==> config.mk <==
export PLATFORM = asap7
export DESIGN_NAME = coin_acceptor_flat
export DESIGN_NICKNAME = d
export VERILOG_FILES = /design/src/rtl/coin_acceptor_if.sv /design/src/rtl/coin_acceptor.sv /design/src/flat_wrapper.sv
export SDC_FILE = /design/constraint.sdc
export NUM_CORES = 1
export LEC_CHECK = 0
export BUFFER_PORTS_ARGS = -buffer_cell BUFx2_ASAP7_75t_R
export CAP_MARGIN = 15
export CORE_UTILIZATION = 30
export CORNER = TC
export DETAILED_ROUTE_END_ITERATION = 7
export PLACE_DENSITY = 0.45
export SLEW_MARGIN = 20
export SYNTH_ARGS = -nofsm -noshare
export SYNTH_HDL_FRONTEND = slang
export SYNTH_SLANG_ARGS = --single-unit
==> constraint.sdc <==
# times in ps, capacitances in fF
create_clock -name clk -period 305 [get_ports clk]
set_clock_uncertainty 15 [all_clocks]
set_input_delay 61 -clock clk [delete_from_list [all_inputs] [get_ports clk]]
set_output_delay 61 -clock clk [all_outputs]
set_load 3 [all_outputs]
==> src/rtl/coin_acceptor_if.sv <==
// coin_acceptor_if: valid/ready coin-code handshake toward the vending FSM
interface coin_acceptor_if;
  logic [1:0] coin;
  logic       coin_valid;
  logic       coin_ready;
  modport master (output coin, coin_valid, input coin_ready);
  modport slave  (input coin, coin_valid, output coin_ready);
endinterface

==> src/rtl/coin_acceptor.sv <==
// coin_acceptor: debounces the coin sensor, classifies coins by blocking width and queues codes
module coin_acceptor #(
  parameter int DEB_CYCLES = 4,
  parameter int PENNY_MAX  = 7,
  parameter int NICKEL_MIN = 10,
  parameter int NICKEL_MAX = 15,
  parameter int DIME_MIN   = 18,
  parameter int DIME_MAX   = 26,
  parameter int TIMEOUT    = 40,
  parameter int DEPTH      = 4
) (
  input  logic                     clk,
  input  logic                     rst,
  input  logic                     sensor,
  coin_acceptor_if.master          bus,
  output logic                     reject,
  output logic                     jam,
  output logic [$clog2(DEPTH):0]   fifo_count
);
  localparam int DW = $clog2(DEB_CYCLES + 1);
  localparam int WW = $clog2(TIMEOUT + 2);
  localparam int AW = $clog2(DEPTH);
  localparam int CW = AW + 1;
  typedef enum logic [1:0] {IDLE, MEASURE, CLASSIFY, JAMMED} state_t;
  state_t state, nstate;
  logic s1, s2, sdb;
  logic [DW-1:0] dcnt;
  logic [WW-1:0] w, w_nxt;
  logic [1:0] mem [DEPTH];
  logic [AW-1:0] wp, rp;
  logic is_p, is_n, is_d, pop, full, push, bad;
  always_ff @(posedge clk or negedge rst)
    if (!rst) begin
      s1   <= 1'b0;
      s2   <= 1'b0;
      sdb  <= 1'b0;
      dcnt <= '0;
    end else begin
      s1 <= sensor;
      s2 <= s1;
      if (s2 == sdb) dcnt <= '0;
      else if (dcnt == DW'(DEB_CYCLES - 1)) begin
        sdb  <= s2;
        dcnt <= '0;
      end else dcnt <= dcnt + 1'b1;
    end
  always_ff @(posedge clk or negedge rst)
    if (!rst) begin
      state <= IDLE;
      w     <= '0;
    end else begin
      state <= nstate;
      w     <= w_nxt;
    end
  always_comb begin
    nstate = state;
    w_nxt  = w;
    case (state)
      IDLE: if (sdb) begin
        nstate = MEASURE;
        w_nxt  = WW'(1);
      end
      MEASURE: if (!sdb) nstate = CLASSIFY;
        else if (w == WW'(TIMEOUT)) nstate = JAMMED;
        else w_nxt = w + 1'b1;
      CLASSIFY: nstate = IDLE;
      JAMMED: nstate = sdb ? JAMMED : IDLE;
      default: nstate = IDLE;
    endcase
  end
  assign is_p = w <= WW'(PENNY_MAX);
  assign is_n = w >= WW'(NICKEL_MIN) && w <= WW'(NICKEL_MAX);
  assign is_d = w >= WW'(DIME_MIN) && w <= WW'(DIME_MAX);
  assign pop  = bus.coin_valid & bus.coin_ready;
  // fullness is judged after this cycle's pop so a simultaneous transfer makes room
  assign full = (fifo_count - CW'(pop)) == CW'(DEPTH);
  assign bad  = !(is_p | is_n | is_d);
  assign push = state == CLASSIFY && !bad && !full;
  always_ff @(posedge clk or negedge rst)
    if (!rst) begin
      mem        <= '{default: '0};
      wp         <= '0;
      rp         <= '0;
      fifo_count <= '0;
      reject     <= 1'b0;
    end else begin
      if (push) begin
        mem[wp] <= is_n ? 2'd1 : is_d ? 2'd2 : 2'd0;
        wp      <= wp + 1'b1;
      end
      if (pop) rp <= rp + 1'b1;
      fifo_count <= fifo_count + CW'(push) - CW'(pop);
      reject     <= state == CLASSIFY && (bad || full);
    end
  assign jam            = state == JAMMED;
  assign bus.coin       = mem[rp];
  assign bus.coin_valid = fifo_count != '0;
endmodule

==> src/flat_wrapper.sv <==
// flat-port wrapper written by rule: the top's interface ports become plain ports
module coin_acceptor_flat 
#(
  parameter int DEB_CYCLES = 4,
  parameter int PENNY_MAX  = 7,
  parameter int NICKEL_MIN = 10,
  parameter int NICKEL_MAX = 15,
  parameter int DIME_MIN   = 18,
  parameter int DIME_MAX   = 26,
  parameter int TIMEOUT    = 40,
  parameter int DEPTH      = 4
)
  (clk, rst, sensor, reject, jam, fifo_count, bus_coin, bus_coin_valid, bus_coin_ready);
  coin_acceptor_if bus_i ();
  input  logic clk;
  input  logic rst;
  input  logic sensor;
  output logic reject;
  output logic jam;
  output logic [$clog2(DEPTH):0] fifo_count;
  output wire logic [$bits(bus_i.coin)-1:0] bus_coin;
  output wire logic [$bits(bus_i.coin_valid)-1:0] bus_coin_valid;
  input wire logic [$bits(bus_i.coin_ready)-1:0] bus_coin_ready;
  assign bus_coin = bus_i.coin;
  assign bus_coin_valid = bus_i.coin_valid;
  assign bus_i.coin_ready = bus_coin_ready;
  coin_acceptor #(.DEB_CYCLES(DEB_CYCLES), .PENNY_MAX(PENNY_MAX), .NICKEL_MIN(NICKEL_MIN), .NICKEL_MAX(NICKEL_MAX), .DIME_MIN(DIME_MIN), .DIME_MAX(DIME_MAX), .TIMEOUT(TIMEOUT), .DEPTH(DEPTH)) u_core (.clk(clk), .rst(rst), .sensor(sensor), .bus(bus_i), .reject(reject), .jam(jam), .fifo_count(fifo_count));
endmodule
==> asap7_excerpts/config.mk <==
# From asap7/config.mk (excerpt)
# A value set with ?= is a default, which the design's own settings replace.
export DONT_USE_CELLS          = *x1p*_ASAP7* *xp*_ASAP7*
export DONT_USE_CELLS          += SDF* ICG*
export IO_PLACER_H             ?= M4
export IO_PLACER_V             ?= M5
export PLACE_DENSITY ?= 0.60
export MIN_ROUTING_LAYER       ?= M2
export MIN_CLK_ROUTING_LAYER   ?= M4
export MAX_ROUTING_LAYER       ?= M7
==> asap7_excerpts/tech.lef <==
# From asap7/lef/asap7_tech_1x_201209.lef (excerpt)
LAYER M2
  TYPE ROUTING ;
  DIRECTION HORIZONTAL ;
  WIDTH 0.018 ;
  PITCH 0.045 0.036 ;
END M2
LAYER M3
  TYPE ROUTING ;
  DIRECTION VERTICAL ;
  PITCH 0.036 ;
  WIDTH 0.018 ;
END M3
LAYER M4
  TYPE ROUTING ;
  DIRECTION HORIZONTAL ;
  PITCH 0.048 ;
  WIDTH 0.024 ;
END M4
LAYER M5
  TYPE ROUTING ;
  DIRECTION VERTICAL ;
  PITCH 0.048 ;
  WIDTH 0.024 ;
END M5
LAYER M6
  TYPE ROUTING ;
  DIRECTION HORIZONTAL ;
  PITCH 0.064 ;
  WIDTH 0.032 ;
END M6
LAYER M7
  TYPE ROUTING ;
  DIRECTION VERTICAL ;
  PITCH 0.064 ;
  WIDTH 0.032 ;
  TYPE ROUTING ;
  DIRECTION VERTICAL ;
END M7
# From asap7/lef/asap7sc7p5t_28_R_1x_220121a.lef (excerpt)
SITE asap7sc7p5t
  CLASS CORE ;
  SIZE 0.054 BY 0.270 ;
END asap7sc7p5t
==> asap7_excerpts/setRC.tcl <==
# From asap7/setRC.tcl (excerpt)
# Resistance in kohm and capacitance in fF, per um of wire. Final timing uses extracted values instead.
set_layer_rc -layer M2 -resistance 4.62311E-02 -capacitance 1.84542E-01
set_layer_rc -layer M3 -resistance 3.63251E-02 -capacitance 1.53955E-01
set_layer_rc -layer M4 -resistance 2.03083E-02 -capacitance 1.89434E-01
set_layer_rc -layer M5 -resistance 1.93005E-02 -capacitance 1.71593E-01
set_layer_rc -layer M6 -resistance 1.18619E-02 -capacitance 1.76146E-01
set_layer_rc -layer M7 -resistance 1.25311E-02 -capacitance 1.47030E-01
set_wire_rc -signal -resistance 3.23151E-02 -capacitance 1.73323E-01
set_wire_rc -clock -resistance 5.13971E-02 -capacitance 1.44549E-01
==> asap7_excerpts/cells.lib <==
/* Parts of the Liberty data used for synthesis and timing (excerpt, values as in the source).
   Cells: for some kinds of gate, the type with the most total area after synthesis (run 1). It also
   covers part of the worst setup path after layout (run 1). Delay tables are given for some arcs of
   that path. Of an arc's conditions, only those that set its delay on the path are kept. Further
   tables are examples, with their first few index points only. All files have the units and
   conditions of the first. Other cells, attributes and tables are omitted. */
/* asap7/lib/NLDM/asap7sc7p5t_AO_RVT_TT_nldm_211120.lib.gz */
library (asap7sc7p5t_AO_RVT_TT_nldm_211120) {
  delay_model : table_lookup;
  capacitive_load_unit (1,ff);
  leakage_power_unit : "1pW";
  time_unit : "1ps";
  voltage_unit : "1V";
  nom_temperature : 25;
  nom_voltage : 0.7;
  operating_conditions (PVT_0P7V_25C) {
    process : 1;
    temperature : 25;
    voltage : 0.7;
  }
  lu_table_template (delay_template_7x7_x1) {
    variable_1 : input_net_transition;
    variable_2 : total_output_net_capacitance;
  }
  cell (AO21x1_ASAP7_75t_R) {
    area : 0.08748;
    pin (Y) {
      direction : output;
      function : "(A1 * A2) + (B)";
      timing () {
        related_pin : "B";
        timing_sense : positive_unate;
        timing_type : combinational;
        when : "(!A1 * A2)";
        cell_fall (delay_template_7x7_x1) {
          index_1 ("5, 10, 20, 40, 80, 160, 320");
          index_2 ("0.72, 1.44, 2.88, 5.76, 11.52, 23.04, 46.08");
          values ( \
            "20.81, 23.8612, 29.1279, 38.7999, 57.5879, 94.9455, 169.559", \
            "22.0584, 25.1099, 30.3734, 40.0511, 58.8442, 96.2096, 170.819", \
            "24.6174, 27.6486, 32.9208, 42.6057, 61.4042, 98.7667, 173.379", \
            "28.9417, 32.0751, 37.433, 47.1668, 65.987, 103.329, 177.942", \
            "35.149, 38.4277, 43.9538, 53.8348, 72.8262, 110.203, 184.794", \
            "44.1108, 47.6239, 53.3742, 63.4855, 82.4563, 120.003, 194.66", \
            "57.3373, 61.3034, 67.5283, 77.9373, 96.9572, 134.506, 209.271" \
          );
        }
      }
    }
    pin (A1) {
      direction : input;
      capacitance : 0.556025;
    }
    pin (A2) {
      direction : input;
      capacitance : 0.57002;
    }
    pin (B) {
      direction : input;
      capacitance : 0.570737;
    }
  }
  cell (AOI21x1_ASAP7_75t_R) {
    area : 0.11664;
    leakage_power () {
      value : 126.959;
    }
    pin (Y) {
      direction : output;
      function : "(!A1 * !B) + (!A2 * !B)";
    }
    pin (A1) {
      direction : input;
      capacitance : 1.11252;
    }
    pin (A2) {
      direction : input;
      capacitance : 0.963289;
    }
    pin (B) {
      direction : input;
      capacitance : 1.13437;
    }
  }
}
/* asap7/lib/NLDM/asap7sc7p5t_INVBUF_RVT_TT_nldm_220122.lib.gz */
library (asap7sc7p5t_INVBUF_RVT_TT_nldm_211120) {
  cell (INVx1_ASAP7_75t_R) {
    area : 0.04374;
    leakage_power () {
      value : 51.1588;
    }
    pin (Y) {
      direction : output;
      function : "!A";
    }
    pin (A) {
      direction : input;
      capacitance : 0.619928;
    }
  }
}
/* asap7/lib/NLDM/asap7sc7p5t_SEQ_RVT_TT_nldm_220123.lib */
library (asap7sc7p5t_SEQ_RVT_TT_nldm_220123) {
  lu_table_template (delay_template_7x7) {
    variable_1 : input_net_transition;
    variable_2 : total_output_net_capacitance;
  }
  power_lut_template (passive_power_template_7x1) {
    variable_1 : input_transition_time;
  }
  cell (DFFASRHQNx1_ASAP7_75t_R) {
    area : 0.37908;
    leakage_power () {
      value : 288.555;
    }
    pin (QN) {
      direction : output;
      function : "IQN";
      timing () {
        related_pin : "CLK";
        timing_sense : non_unate;
        timing_type : rising_edge;
        cell_rise (delay_template_7x7) {
          index_1 ("5, 10, 20, 40, 80, 160, 320");
          index_2 ("0.72, 1.44, 2.88, 5.76, 11.52, 23.04, 46.08");
          values ( \
            "51.286, 56.4726, 65.0016, 79.1087, 103.387, 149.391, 240.437", \
            "53.0107, 58.1956, 66.7304, 80.8384, 105.117, 151.12, 242.151", \
            "56.3661, 61.5683, 70.0939, 84.197, 108.496, 154.343, 245.679", \
            "61.9452, 67.1315, 75.668, 89.7751, 114.05, 160.054, 251.087", \
            "69.8395, 75.034, 83.5705, 97.6775, 121.97, 167.944, 259.157", \
            "80.5917, 85.7686, 94.3048, 108.414, 132.658, 178.637, 269.669", \
            "94.6007, 99.7828, 108.309, 122.414, 146.703, 192.672, 283.54" \
          );
        }
      }
    }
    pin (CLK) {
      direction : input;
      capacitance : 0.462899;
      internal_power () {
        when : "(!D * !RESETN * !SETN * !QN)";
        rise_power (passive_power_template_7x1) {
          index_1 ("5, 10, 20");
          values ( \
            "0.267014, 0.264108, 0.259228" \
          );
        }
      }
    }
    pin (D) {
      direction : input;
      capacitance : 0.561679;
    }
    pin (RESETN) {
      direction : input;
      capacitance : 0.73979;
    }
    pin (SETN) {
      direction : input;
      capacitance : 1.07945;
    }
    ff (IQN,IQNN) {
      clear : "!SETN";
      clocked_on : "CLK";
      next_state : "!D";
      preset : "!RESETN";
    }
  }
}
/* asap7/lib/NLDM/asap7sc7p5t_SIMPLE_RVT_TT_nldm_211120.lib.gz */
library (asap7sc7p5t_SIMPLE_RVT_TT_nldm_211120) {
  lu_table_template (delay_template_7x7_x1) {
    variable_1 : input_net_transition;
    variable_2 : total_output_net_capacitance;
  }
  cell (NAND2x1_ASAP7_75t_R) {
    area : 0.08748;
    pin (Y) {
      direction : output;
      function : "(!A) + (!B)";
      timing () {
        related_pin : "A";
        timing_sense : negative_unate;
        timing_type : combinational;
        cell_fall (delay_template_7x7_x1) {
          index_1 ("5, 10, 20, 40, 80, 160, 320");
          index_2 ("0.72, 1.44, 2.88, 5.76, 11.52, 23.04, 46.08");
          values ( \
            "7.47976, 9.5856, 13.7298, 21.9732, 38.4309, 71.3278, 137.124", \
            "8.81233, 10.9406, 15.108, 23.3538, 39.8414, 72.7334, 138.525", \
            "10.6367, 13.1409, 17.5877, 25.8649, 42.3261, 75.2554, 141.041", \
            "13.2224, 16.3091, 21.5071, 30.6774, 47.2905, 80.2345, 145.816", \
            "16.2852, 20.5129, 27.1652, 38.1793, 56.6533, 89.7456, 155.222", \
            "19.0939, 25.0875, 34.4201, 48.9438, 71.4605, 108.493, 174.931", \
            "19.7212, 28.5903, 42.0332, 62.3251, 92.2146, 137.981, 212.166" \
          );
        }
      }
    }
    pin (A) {
      direction : input;
      capacitance : 0.990183;
    }
    pin (B) {
      direction : input;
      capacitance : 0.990331;
    }
  }
}
# The excerpt's cells in the synthesized netlist (run 1)

Instances and area:

| library cell     | number | area of all instances (um^2) |
|---|---|---|
| DFFASRHQNx1      | 30     | 11.372 |
| INVx1            | 27     | 1.181 |
| AOI21x1          | 10     | 1.166 |
| AO21x1           | 6      | 0.525 |
| NAND2x1          | 6      | 0.525 |
| other types (30) | 91     | 11.227 |
| all cells        | 170    | 25.996 |

# Cell delays on the worst setup path of the routed design (run 1)

With extracted wires. A load is pins plus wire; the timer also models wire resistance, so a delay can differ from the table's value at that load.

Path kind: register to output
Launch clock arrival: 49.1 ps

Arcs:

| library cell | arc       | transitions  | input wire delay (ps) | input transition (ps) | load capacitance (fF) | arc delay (ps) | output arrival (ps) |
|---|---|---|---|---|---|---|---|
| DFFASRHQNx1  | CLK -> QN | rise -> rise | 0.0                   | 26.8                  | 1.21                  | 61.8           | 110.9 |
| BUFx6f       | A -> Y    | rise -> rise | 0.0                   | 23.8                  | 6.26                  | 23.2           | 134.1 |
| NAND2x1      | A -> Y    | rise -> fall | 0.8                   | 14.3                  | 0.51                  | 8.9            | 143.9 |
| OA211x2      | B -> Y    | fall -> fall | 0.0                   | 11.7                  | 0.64                  | 35.1           | 179.0 |
| AO21x1       | B -> Y    | fall -> fall | 0.0                   | 12.7                  | 0.74                  | 22.8           | 201.9 |
| BUFx3        | A -> Y    | fall -> fall | 0.1                   | 10.6                  | 3.11                  | 21.0           | 222.9 |

Data arrival time: 223.2 ps
Data required time: 229.0 ps
Slack: 5.8 ps

==> metrics.md, run 1 <==
| Metric | Value |
|---|---|
| Status | completed |
| Area occupied by multi-input gates | 12.4 µm² |
| Number of max-cap violations | 0 |
| IO Port Bufs | 11 |
| Root buf cell | BUFx2 |
| GRT Resource Usage Total | under 10% |
| Crit. End Element | output port |
| Clock Pin Slew Worst Setup and Hold Paths | roughly 27 ps |
| I/O pins | 12 |
| Nets | about 230 |
| Top routing layer in use | M5 |
| DR WL/cell | 1.52 µm |
| Critical path class | register to output port |
| Total leakage power | 18.5 nW |
| Core footprint | 84.8 µm² |
| Clock Latency Late Sink | roughly 51 ps |
| Routed Wire Length | 440 µm |
| Worst Path Max Fanout | 8 |
| Worst path required time | between 200 and 250 ps |
| Global-route wire length before repair | around 730 µm |
| Die Y-Extent | 11.3 µm |
| Syn_area_per_cell | approximately 0.15 µm² |
| Final Slew Violations | 0 |
| Clock Tree Buf Depth | 2 |
| Pin count of the biggest net entering global routing | 31 |
| Clock sinks | 30 |
| CTS tree | built |
| Ys flop type | DFFASRHQNx1 |
| Die X | roughly 11 µm |
| Synth Instances | 170 |
| Most common cell in the netlist | DFFASRHQNx1 |
| Rel. slew slack | a little under three fifths |
| Overflow after GRT | 0 |
| Post-DP HPWL | approximately 340 µm |
| DIE AREA | between 100 and 150 µm² |
| Cell area after layout | 30.8 µm² |
| Hold Vio Cnt, Final | 0 |
| Minimum clock period | between 200 and 300 ps |
| Synth top area share | 43.7% |
| Worst setup SP type | register |
| Seq/Total Area, Yosys | between 40% and 50% |
| WL M3 | 211 µm |
| Dominant cells by area after synthesis | DFFASRHQNx1, INVx1, AOI21x1, XNOR2x2, AO31x2 |
| WP data arrival | 223 ps |
| Starting density of the core | 30.7% |
| Area growth, synth to finish | 18.5% |
| Share of cells above drive strength 1 | 31.5% |
| DP Area | 30.0 µm² |
| Fill count | 471 |
| CTS buffer count | 5 |
| Wire length on M2 | 198 µm |
| Max Fclk | ~3300 MHz |
| Compound-gate portion of the synthesized area | 21.9% |
| Netlist Area Pre-Place | 26.0 µm² |
| Number of remaining DRC errors | 0 |
| Commonest cells post-synth | DFFASRHQNx1, INVx1, AOI21x1, OR4x1 |
| H-tree Lvls | 2 |
| Main combinational cell family by area after synthesis | compound AO/OA/AOI/OAI gates |
| # setup viols final | 0 |
| Drt pass-1 iters | 2 |
| Tcrit/Tclk final | 98.1% |
| Via density | 5.71 |
| FP Rows | 34 |
| Storage cell area | 11.4 µm² |
| Worst hold path class | input port to register |
| Total Power | 668 µW |
| M4 wire len | 16 µm |
| Cell variety after synth | 35 |
| XOR/XNOR Fraction of Synth Area | 5.61% |
| Slew @ Worst Pin | about 140 ps |
| Via count | ~1700 |
| Adder-cell share of the synthesized area | 0.785% |
| Reg2Reg Setup Slack | 14 ps |
| Worst IR drop on VDD | 3490 µV |
| Number of DRC markers in iteration 0 | 17 |
| Post-route ant nets | 0 |
| Synth async-reset ratio | 100% |
| Pwr per Cell Area | 21700 nW/µm² |
| Yosys top cell by area | DFFASRHQNx1 |
| Unrepaired setup endpoints after global routing | yes |
| Yosys warnings | 1 |
| RD Place Congestion | 0.527 |
| Fraction of the mapped netlist area in simple logic gates | 19.5% |
| Register bit total from synthesis | 30 |
| Number of global-route vias before repair | 1548 |
| Diode count | 0 |
layout make-up:
class / count / share of cell area (%)
inverters: 27 / 3.83
clock buffers: 7 / 1.66
tie cells: 30 / 4.26
well taps: 68 / 6.44
repair buffers: 24 / 6.53
flip-flops and latches: 30 / 36.9
multi-input cells: 104 / 40.4
path summary, 6_finish.rpt:
kind / start / cells past startpoint / to
setup / recovery: u_core.rp[0]$_DFFE_PN0P_ / 5 / bus_coin[0]
hold / removal: sensor / 2 / u_core.s1$_DFF_PN0_
setup reg to reg: u_core.w[4]$_DFFE_PN0P_ / 5 / u_core.fifo_count[1]$_DFF_PN0_
hold reg to reg: u_core.s1$_DFF_PN0_ / 1 / u_core.s2$_DFF_PN0_
max in group asynchronous: rst / 1 / u_core.s1$_DFF_PN0_
min in group asynchronous: rst / 1 / u_core.rp[1]$_DFFE_PN0P_
critical path, stage by stage, from the launching register on:
cell and delay, ps:
DFFASRHQNx1 62, BUFx6f 23, NAND2x1 9, OA211x2 35, AO21x1 23, BUFx3 21
metrics by stage:
| stage | hold slack, ps | instances | TNS (ps) | setup slack, ps | utilization [%] |
|---|---|---|---|---|---|
| after floorplan | 24.8 | 199 | 0 | 20.6 | - |
| after global placement | 34.1 | 281 | 0 | 18.0 | 35.4 |
| after detailed placement | 35.2 | 281 | 0 | 16.1 | 35.4 |
| after CTS | 8.59 | 290 | 0 | 0.578 | 36.3 |
| after global routing | 5.76 | 290 | -7.15 | -4.98 | 36.3 |
| final | 10.4 | 290 | 0 | 5.75 | 36.3 |
placed cells by master (no fill, tap or decap), drive strengths merged, types with 2 or more instances in the layout:
master	netlist	final
OA21	7	7
AND4	4	4
NOR2	5	5
TIEHI	1	30
OR5	3	3
OAI21	7	7
DFFASRHQN	30	30
BUF	8	31
XOR2	3	3
NAND3	2	2
AND5	2	2
OR2	3	3
XNOR2	6	6
AOI21	10	10
OA31	2	2
INV	27	27
AND3	3	3
AO31	4	4
OR4	8	8
OA211	5	5
NAND2	6	6
AO21	6	6
OR3	6	6
AND2	7	7
report_power, final:
part / internal [mW] / switching (mW)
Clock: 0.0231 / 0.0379
Combinational: 0.187 / 0.190
Sequential: 0.178 / 0.0523
sequential cells by signal, indices dropped and copies added, names as in the netlist:
signal,count
u_core.dcnt,3
u_core.fifo_count,3
u_core.mem,8
u_core.reject,1
u_core.rp,2
u_core.s1,1
u_core.s2,1
u_core.sdb,1
u_core.state,2
u_core.w,6
u_core.wp,2
cells by family after synthesis:
kind of cell / count (synthesis)
adders and majority gates: 1
xor gates and xnor gates: 9
buffers and inverters: 35
other: 1
DFF: 30
AOI/OAI and AO/OA: 44
and+or+nand+nor: 50
routing by layer:
metal  vias up  track usage [%]
M7           -                0
M6           0                0
M5           0             1.90
M4          16             1.32
M3          43             8.65
M2         944             11.0
M1         652                -
timing repair:
item                                    in CTS  in global routing
hold buffers                                 1                  0
pin swaps                                    0                  0
endpoints found under the setup margin       2                  2
resized for setup                            0                  2
setup buffers                                1                  0
endpoints found under the hold margin        1                  0
(Power assumes the default switching activity.)
==> run 2, diff against run 1 <==
--- a/config.mk
+++ b/config.mk
@@ -10,7 +10,7 @@
 export CORE_UTILIZATION = 30
 export CORNER = TC
 export DETAILED_ROUTE_END_ITERATION = 7
-export PLACE_DENSITY = 0.45
+export PLACE_DENSITY_LB_ADDON = 0.2
 export SLEW_MARGIN = 20
 export SYNTH_ARGS = -nofsm -noshare
 export SYNTH_HDL_FRONTEND = slang
==> metrics.md, run 2 (synthesis results as in run 1) <==
| Metric | Value |
|---|---|
| Number of max-cap violations | 0 (unchanged) |
| Worst R2R End | u_core.fifo_count[1]$_DFF_PN0_ (unchanged) |
| Via density | 5.77 (was 5.71) |
| Crit path max-delay family | flip-flops (unchanged) |
| Diode count | 0 (unchanged) |
| Combinational group share of total power | 57.5% (was 56.5%) |
| Worst setup SP type | register (unchanged) |
| Pin count of the biggest net entering global routing | 31 (unchanged) |
| Clock share of power | 8.8% (was 9.1%) |
| H-tree Lvls | 2 (unchanged) |
| Routed Wire Length | 432 µm (was 440 µm) |
| CTS tree | built (unchanged) |
| Number of remaining DRC errors | 0 (unchanged) |
| Clock sinks | 30 (unchanged) |
| Die Y-Extent | 11.3 µm (unchanged) |
| RD Place Congestion | 0.529 (was 0.527) |
| IO Port Bufs | 11 (unchanged) |
| Reg2Reg Setup Slack | 16 ps (was 14 ps) |
| Number of global-route vias before repair | 1609 (was 1548) |
| Crit. End Element | output port (unchanged) |
| Rel. slew slack | 57.9% (was 56.6%) |
| Biggest regs | u_core.mem x8, u_core.w x6 (unchanged) |
| GRT Resource Usage Total | 4.47% (was 4.64%) |
| WP data arrival | 223 ps (about the same) |
| Via count | 1684 (was 1655) |
| Minimum clock period | 299 ps (about the same) |
| Hold wc startpoint | sensor (unchanged) |
| Die X | 11.3 µm (unchanged) |
| Commonest non-fill, non-tap cells in the layout | DFFASRHQNx1, TIEHIx1, INVx1 (unchanged) |
| Drt pass-1 iters | 3 (was 2) |
| Area growth, synth to finish | 19.2% (was 18.5%) |
| FP Rows | 34 (unchanged) |
| Starting density of the core | 30.7% (unchanged) |
| # setup viols final | 0 (unchanged) |
| Slowest CP cell | DFFASRHQNx1 (unchanged) |
| Internal | 393 µW (was 388 µW) |
| Sw Pwr | 281 µW (about the same) |
| CTS buffer count | 5 (unchanged) |
| Core footprint | 84.8 µm² (unchanged) |
| Critical Path Max Stage Delay | 62 ps (about the same) |
| Root buf cell | BUFx2 (unchanged) |
| Worst hold slack | 10.9 ps (was 10.4 ps) |
| Tcrit/Tclk final | 98.1% (about the same) |
| Global-route wire length before repair | 722 µm (was 730 µm) |
| Reg power frac | 33.6% (was 34.4%) |
| Wire length on M2 | 184 µm (was 198 µm) |
| Cell area after layout | 31.0 µm² (was 30.8 µm²) |
| Worst IR drop on VDD | 5040 µV (was 3490 µV) |
| R2R cell count | 5 (unchanged) |
| Clock Pin Slew Worst Setup and Hold Paths | 27 ps (about the same) |
| DP Area | 30.1 µm² (was 30.0 µm²) |
| DIE AREA | 128 µm² (unchanged) |
| Status | completed (unchanged) |
| I/O pins | 12 (unchanged) |
| Worst hold path class | input port to register (unchanged) |
| Critical path class | register to output port (unchanged) |
| Number of DRC markers in iteration 0 | 44 (was 17) |
| Largest Register | u_core.mem (unchanged) |
| Unrepaired setup endpoints after global routing | yes (unchanged) |
| Pwr per Cell Area | 21800 nW/µm² (was 21700 nW/µm²) |
| Max Fclk | 3340 MHz (about the same) |
| Overflow after GRT | 0 (unchanged) |
| Sw Share | 41.8% (was 42.0%) |
| Worst Path Buf+Inv | 2 (unchanged) |
| WL M3 | 204 µm (was 211 µm) |
| M4 wire len | 28 µm (was 16 µm) |
| Clock Tree Buf Depth | 2 (unchanged) |
| Hold Vio Cnt, Final | 0 (unchanged) |
| Worst Path Max Fanout | 8 (unchanged) |
| Total leakage power | 18.8 nW (was 18.5 nW) |
| DR WL/cell | 1.48 µm (was 1.52 µm) |
| Hold Crit Depth | 2 (unchanged) |
| Nets | 229 (was 227) |
| Max reg flops | 8 (unchanged) |
| Post-route ant nets | 0 (unchanged) |
| Min-Delay Endpoint | u_core.s1$_DFF_PN0_ (unchanged) |
| Worst path required time | 229 ps (about the same) |
| Cell Chain, Critical Path | BUFx6f -> NAND2x1 -> OA211x2 -> AO21x1 -> BUFx3 (unchanged) |
| Share of cells above drive strength 1 | 32.1% (was 31.5%) |
| Final Slew Violations | 0 (unchanged) |
| Post-DP HPWL | 333 µm (was 344 µm) |
| Slew @ Worst Pin | 135 ps (was 139 ps) |
| Clock Latency Late Sink | 49 ps (was 51 ps) |
| RR Startpoint | u_core.w[4]$_DFFE_PN0P_ (unchanged) |
## run 2: cell types whose count changed in the layout (fill, tap and decap cells not counted), sizes merged
cell  delta
BUF      +2
## run 2: timing repair
| action | CTS | global route |
|---|---|---|
| endpoints found under the hold margin | 1 | 0 |
| hold buffers | 1 | 0 |
| gates cloned | 0 | 0 |
| setup endpoints to repair | 2 | 2 |
| gates resized for setup | 0 | 2 |
| setup buffers | 1 | 1 |
## run 2: per-layer routing
layer  GRT usage, %  up-vias  part of all wire, %
M2             10.3      945                   43
M1                -      657                    -
M5             1.53        0                  3.2
M6                0        0                    0
M7                0        -                    0
M4             1.80       19                  6.5
M3             8.43       63                   47
## run 2: power groups by stage
stage / sequential (mW) / clock, mW / combinational, mW
finish: 0.227 / 0.0596 / 0.388
CTS: 0.228 / 0.0619 / 0.384
global route: 0.231 / 0.0653 / 0.409
floorplan: 0.227 / 0 / 0.323
detailed placement: 0.235 / 0 / 0.374
global placement: 0.236 / 0 / 0.375
## run 2: worst reg2reg max path, stage delays in order (launching register included)
cell	delay, ps
DFFASRHQNx1	76
XOR2x1	35
AO221x1	50
AOI211x1	36
FAx1	50
INVx1	13
## run 2: metrics by stage
stage | setup TNS (ps) | power [mW] | setup slack, ps | cells | util, %
after floorplan | 0 | 0.551 | 20.6 | 199 | -
after global placement | 0 | 0.610 | 17.7 | 282 | 35.6
after detailed placement | 0 | 0.609 | 14.4 | 282 | 35.6
after CTS | 0 | 0.674 | 1.43 | 291 | 36.4
after global routing | -5.48 | 0.705 | -2.74 | 292 | 36.5
final | 0 | 0.674 | 5.82 | 292 | 36.5
## run 2: how the worst max path moves through the flow
stage / slack [ps] / cells after the start / endpoint / start
after floorplan: 21 / 7 / u_core.fifo_count[1]$_DFF_PN0_ / u_core.w[4]$_DFFE_PN0P_
after global placement: 18 / 5 / u_core.fifo_count[1]$_DFF_PN0_ / u_core.w[4]$_DFFE_PN0P_
after detailed placement: 14 / 5 / u_core.fifo_count[1]$_DFF_PN0_ / u_core.w[4]$_DFFE_PN0P_
after CTS: 1 / 5 / bus_coin[0] / u_core.rp[0]$_DFFE_PN0P_
after global routing: -3 / 5 / bus_coin[1] / u_core.rp[0]$_DFFE_PN0P_
final: 6 / 5 / bus_coin[0] / u_core.rp[0]$_DFFE_PN0P_
## run 2: cell type report
cell class                 instances  area, µm²
tie                               30       1.31
clock buffer                       7      0.510
inverter                          27       1.18
fill                             412       53.8
multi-input combinational        104       12.4
sequential                        30       11.4
timing repair buffer              26       2.19
tap                               68       1.98
==> run 3, diff against run 2 <==
--- a/config.mk
+++ b/config.mk
@@ -11,7 +11,6 @@
 export CORNER = TC
 export DETAILED_ROUTE_END_ITERATION = 7
 export PLACE_DENSITY_LB_ADDON = 0.2
-export SLEW_MARGIN = 20
 export SYNTH_ARGS = -nofsm -noshare
 export SYNTH_HDL_FRONTEND = slang
 export SYNTH_SLANG_ARGS = --single-unit
==> constraint.sdc (replaced) <==
# times in ps, capacitances in fF
create_clock -name clk -period 260 [get_ports clk]
set_clock_uncertainty 15 [all_clocks]
set_input_delay 52 -clock clk [delete_from_list [all_inputs] [get_ports clk]]
set_output_delay 52 -clock clk [all_outputs]
set_load 1 [all_outputs]
==> metrics.md, run 3 (synthesis results as in run 1) <==
| Metric | Value |
|---|---|
| Worst hold slack | 6.21 ps (was 10.9 ps) |
| Failing checks | setup timing |
| Pwr per Cell Area | 26000 nW/µm² (was 21800 nW/µm²) |
| WP data arrival | 221 ps (was 223 ps) |
| Root buf cell | BUFx2 (unchanged) |
| Commonest non-fill, non-tap cells in the layout | BUFx3, DFFASRHQNx1, TIEHIx1 (was DFFASRHQNx1, TIEHIx1, INVx1) |
| Slowest CP cell | DFFASRHQNx1 (unchanged) |
| Overflow after GRT | 0 (unchanged) |
| Largest Register | u_core.mem (unchanged) |
| Max Fclk | 3480 MHz |
| Biggest regs | u_core.mem x8, u_core.w x6 (unchanged) |
| Via count | 1783 (was 1684) |
| Post-route ant nets | 0 (unchanged) |
| Placed Cells | 300 (was 282) |
| Final Slew Violations | 0 (unchanged) |
| Routed Wire Length | 457 µm (was 432 µm) |
| Tcrit/Tclk final | 111% |
| Clock Pin Slew Worst Setup and Hold Paths | 30 ps (was 27 ps) |
| Combinational group share of total power | 59.8% (was 57.5%) |
| Area growth, synth to finish | 31.2% (was 19.2%) |
| Worst IR drop on VDD | 4140 µV (was 5040 µV) |
| H-tree Lvls | 2 (unchanged) |
| Unrepaired setup endpoints after global routing | yes (unchanged) |
| GRT Resource Usage Total | 4.85% (was 4.47%) |
| Hold Vio Cnt, Final | 0 (unchanged) |
| Status | complete, but fails checks (was completed) |
| Via density | 5.57 (was 5.77) |
| Worst Path Max Fanout | 8 (unchanged) |
| Number of max-cap violations | 0 (unchanged) |
| Drt pass-1 iters | 2 (was 3) |
| Setup ws final | -27.7 ps (was 5.82 ps) |
| Share of cells above drive strength 1 | 41.3% (was 32.1%) |
| Worst Path Buf+Inv | 2 (unchanged) |
| Max reg flops | 8 (unchanged) |
| Critical Path Max Stage Delay | 63 ps (was 62 ps) |
| Clock Tree Buf Depth | 2 (unchanged) |
| Total leakage power | 23.8 nW (was 18.8 nW) |
| Die X | 11.3 µm (unchanged) |
| Pin count of the biggest net entering global routing | 31 (unchanged) |
| Sw Pwr | 335 µW (was 281 µW) |
| Sw Share | 37.8% (was 41.8%) |
| RD Place Congestion | 0.525 (was 0.529) |
| FP Rows | 34 (unchanged) |
| Post-DP HPWL | 356 µm (was 333 µm) |
| Critical path class | register to output port (unchanged) |
| CTS tree | built (unchanged) |
| DIE AREA | 128 µm² (unchanged) |
| DP Area | 31.9 µm² (was 30.1 µm²) |
| Nets | 256 (was 229) |
| Number of global-route vias before repair | 1701 (was 1609) |
| Rel. slew slack | 58.7% (was 57.9%) |
| CTS buffer count | 5 (unchanged) |
| Clock share of power | 11.7% (was 8.8%) |
| Diode count | 0 (unchanged) |
| Slew @ Worst Pin | 132 ps (was 135 ps) |
| Die Y-Extent | 11.3 µm (unchanged) |
| Worst hold path class | input port to async pin (was input port to register) |
| Worst setup SP type | register (unchanged) |
| Total Power | 888 µW (was 674 µW) |
| Commonest non-fill, non-tap cell in the layout | BUFx3 |
| Global-route wire length before repair | 778 µm (was 722 µm) |
| Clock Latency Late Sink | 51 ps (was 49 ps) |
| IO Port Bufs | 11 (unchanged) |
| I/O pins | 12 (unchanged) |
| Cell Count, Final, Fillers Out | 320 (was 292) |
| Reg power frac | 28.5% (was 33.6%) |
| Crit. End Element | output port (unchanged) |
| Core footprint | 84.8 µm² (unchanged) |
| Minimum clock period | 288 ps |
| DR WL/cell | 1.43 µm (was 1.48 µm) |
| Internal | 553 µW (was 393 µW) |
| Starting density of the core | 30.7% (unchanged) |
| Number of DRC markers in iteration 0 | 7 (was 44) |
| Worst path required time | 193 ps (was 229 ps) |
| # setup viols final | 12 (was 0) |
| Clock sinks | 30 (unchanged) |
| Cell Chain, Critical Path | BUFx6f -> NAND2x1 -> OA211x2 -> AO21x1 -> BUFx3 (unchanged) |
| Cell area after layout | 34.1 µm² (was 31.0 µm²) |
| Crit path max-delay family | flip-flops (unchanged) |
| Number of remaining DRC errors | 0 (unchanged) |
run 3: cell type report:
class,count,area (µm²)
fillers,438,50.7
flip-flops and latches,30,11.4
inverters,27,1.21
multi-input cells,104,12.6
clock buffers,8,0.889
well taps,68,1.98
repair buffers,53,4.72
tie cells,30,1.31
run 3: routing by layer:
layer  part of all wire, %  GRT usage (%)  up-vias  wire length (µm)
M1                       -              -      711                 -
M7                       0              0        -                 0
M5                     2.0           1.30        0                 9
M4                     6.6           1.83        9                30
M6                       0              0        0                 0
M2                      40           10.8     1007               184
M3                      51           9.79       56               232
run 3: worst reg2reg max path: stages (launching register included):
cell	delay, ps
DFFASRHQNx1	77
XOR2x1	33
AO221x2	46
AOI211x1	29
FAx1	48
INVx1	13
run 3: power by group through the flow:
stage,Clock (mW),Combinational [mW],Sequential (mW)
after floorplan,0,0.367,0.267
after global placement,0,0.482,0.265
after detailed placement,0,0.482,0.266
after CTS,0.105,0.521,0.254
after global routing,0.110,0.560,0.257
final,0.104,0.531,0.253
run 3: timing repair:
item | 4_1_cts | 5_1_grt
setup endpoints to repair | 15 | 19
hold buffers | 2 | 0
setup buffers | 7 | 4
gates cloned | 0 | 0
hold endpoints to repair | 1 | 0
resized for setup | 5 | 3
pin swaps | 12 | 3
run 3: through the flow:
step | TNS, ps | utilization (%) | setup slack (ps)
CTS | -168 | 39.8 | -30.6
floorplan | -81.3 | - | -24.4
global placement | -61.7 | 37.7 | -14.9
global route | -257 | 40.2 | -36.1
finish | -150 | 40.2 | -27.7
detailed placement | -79.4 | 37.7 | -18.7
run 3: worst paths after layout:
check / from / to / slack [ps] / depth (start not counted)
max in group asynchronous: rst / u_core.dcnt[0]$_DFF_PN0_ / 195 / 1
max: u_core.rp[0]$_DFFE_PN0P_ / bus_coin[1] / -28 / 5
min in group clk: bus_coin_ready / u_core.rp[0]$_DFFE_PN0P_ / 13 / 3
max reg2reg: u_core.w[3]$_DFFE_PN0P_ / u_core.fifo_count[1]$_DFF_PN0_ / -19 / 5
min: rst / u_core.w[3]$_DFFE_PN0P_ / 6 / 1
min reg2reg: u_core.s1$_DFF_PN0_ / u_core.s2$_DFF_PN0_ / 31 / 1
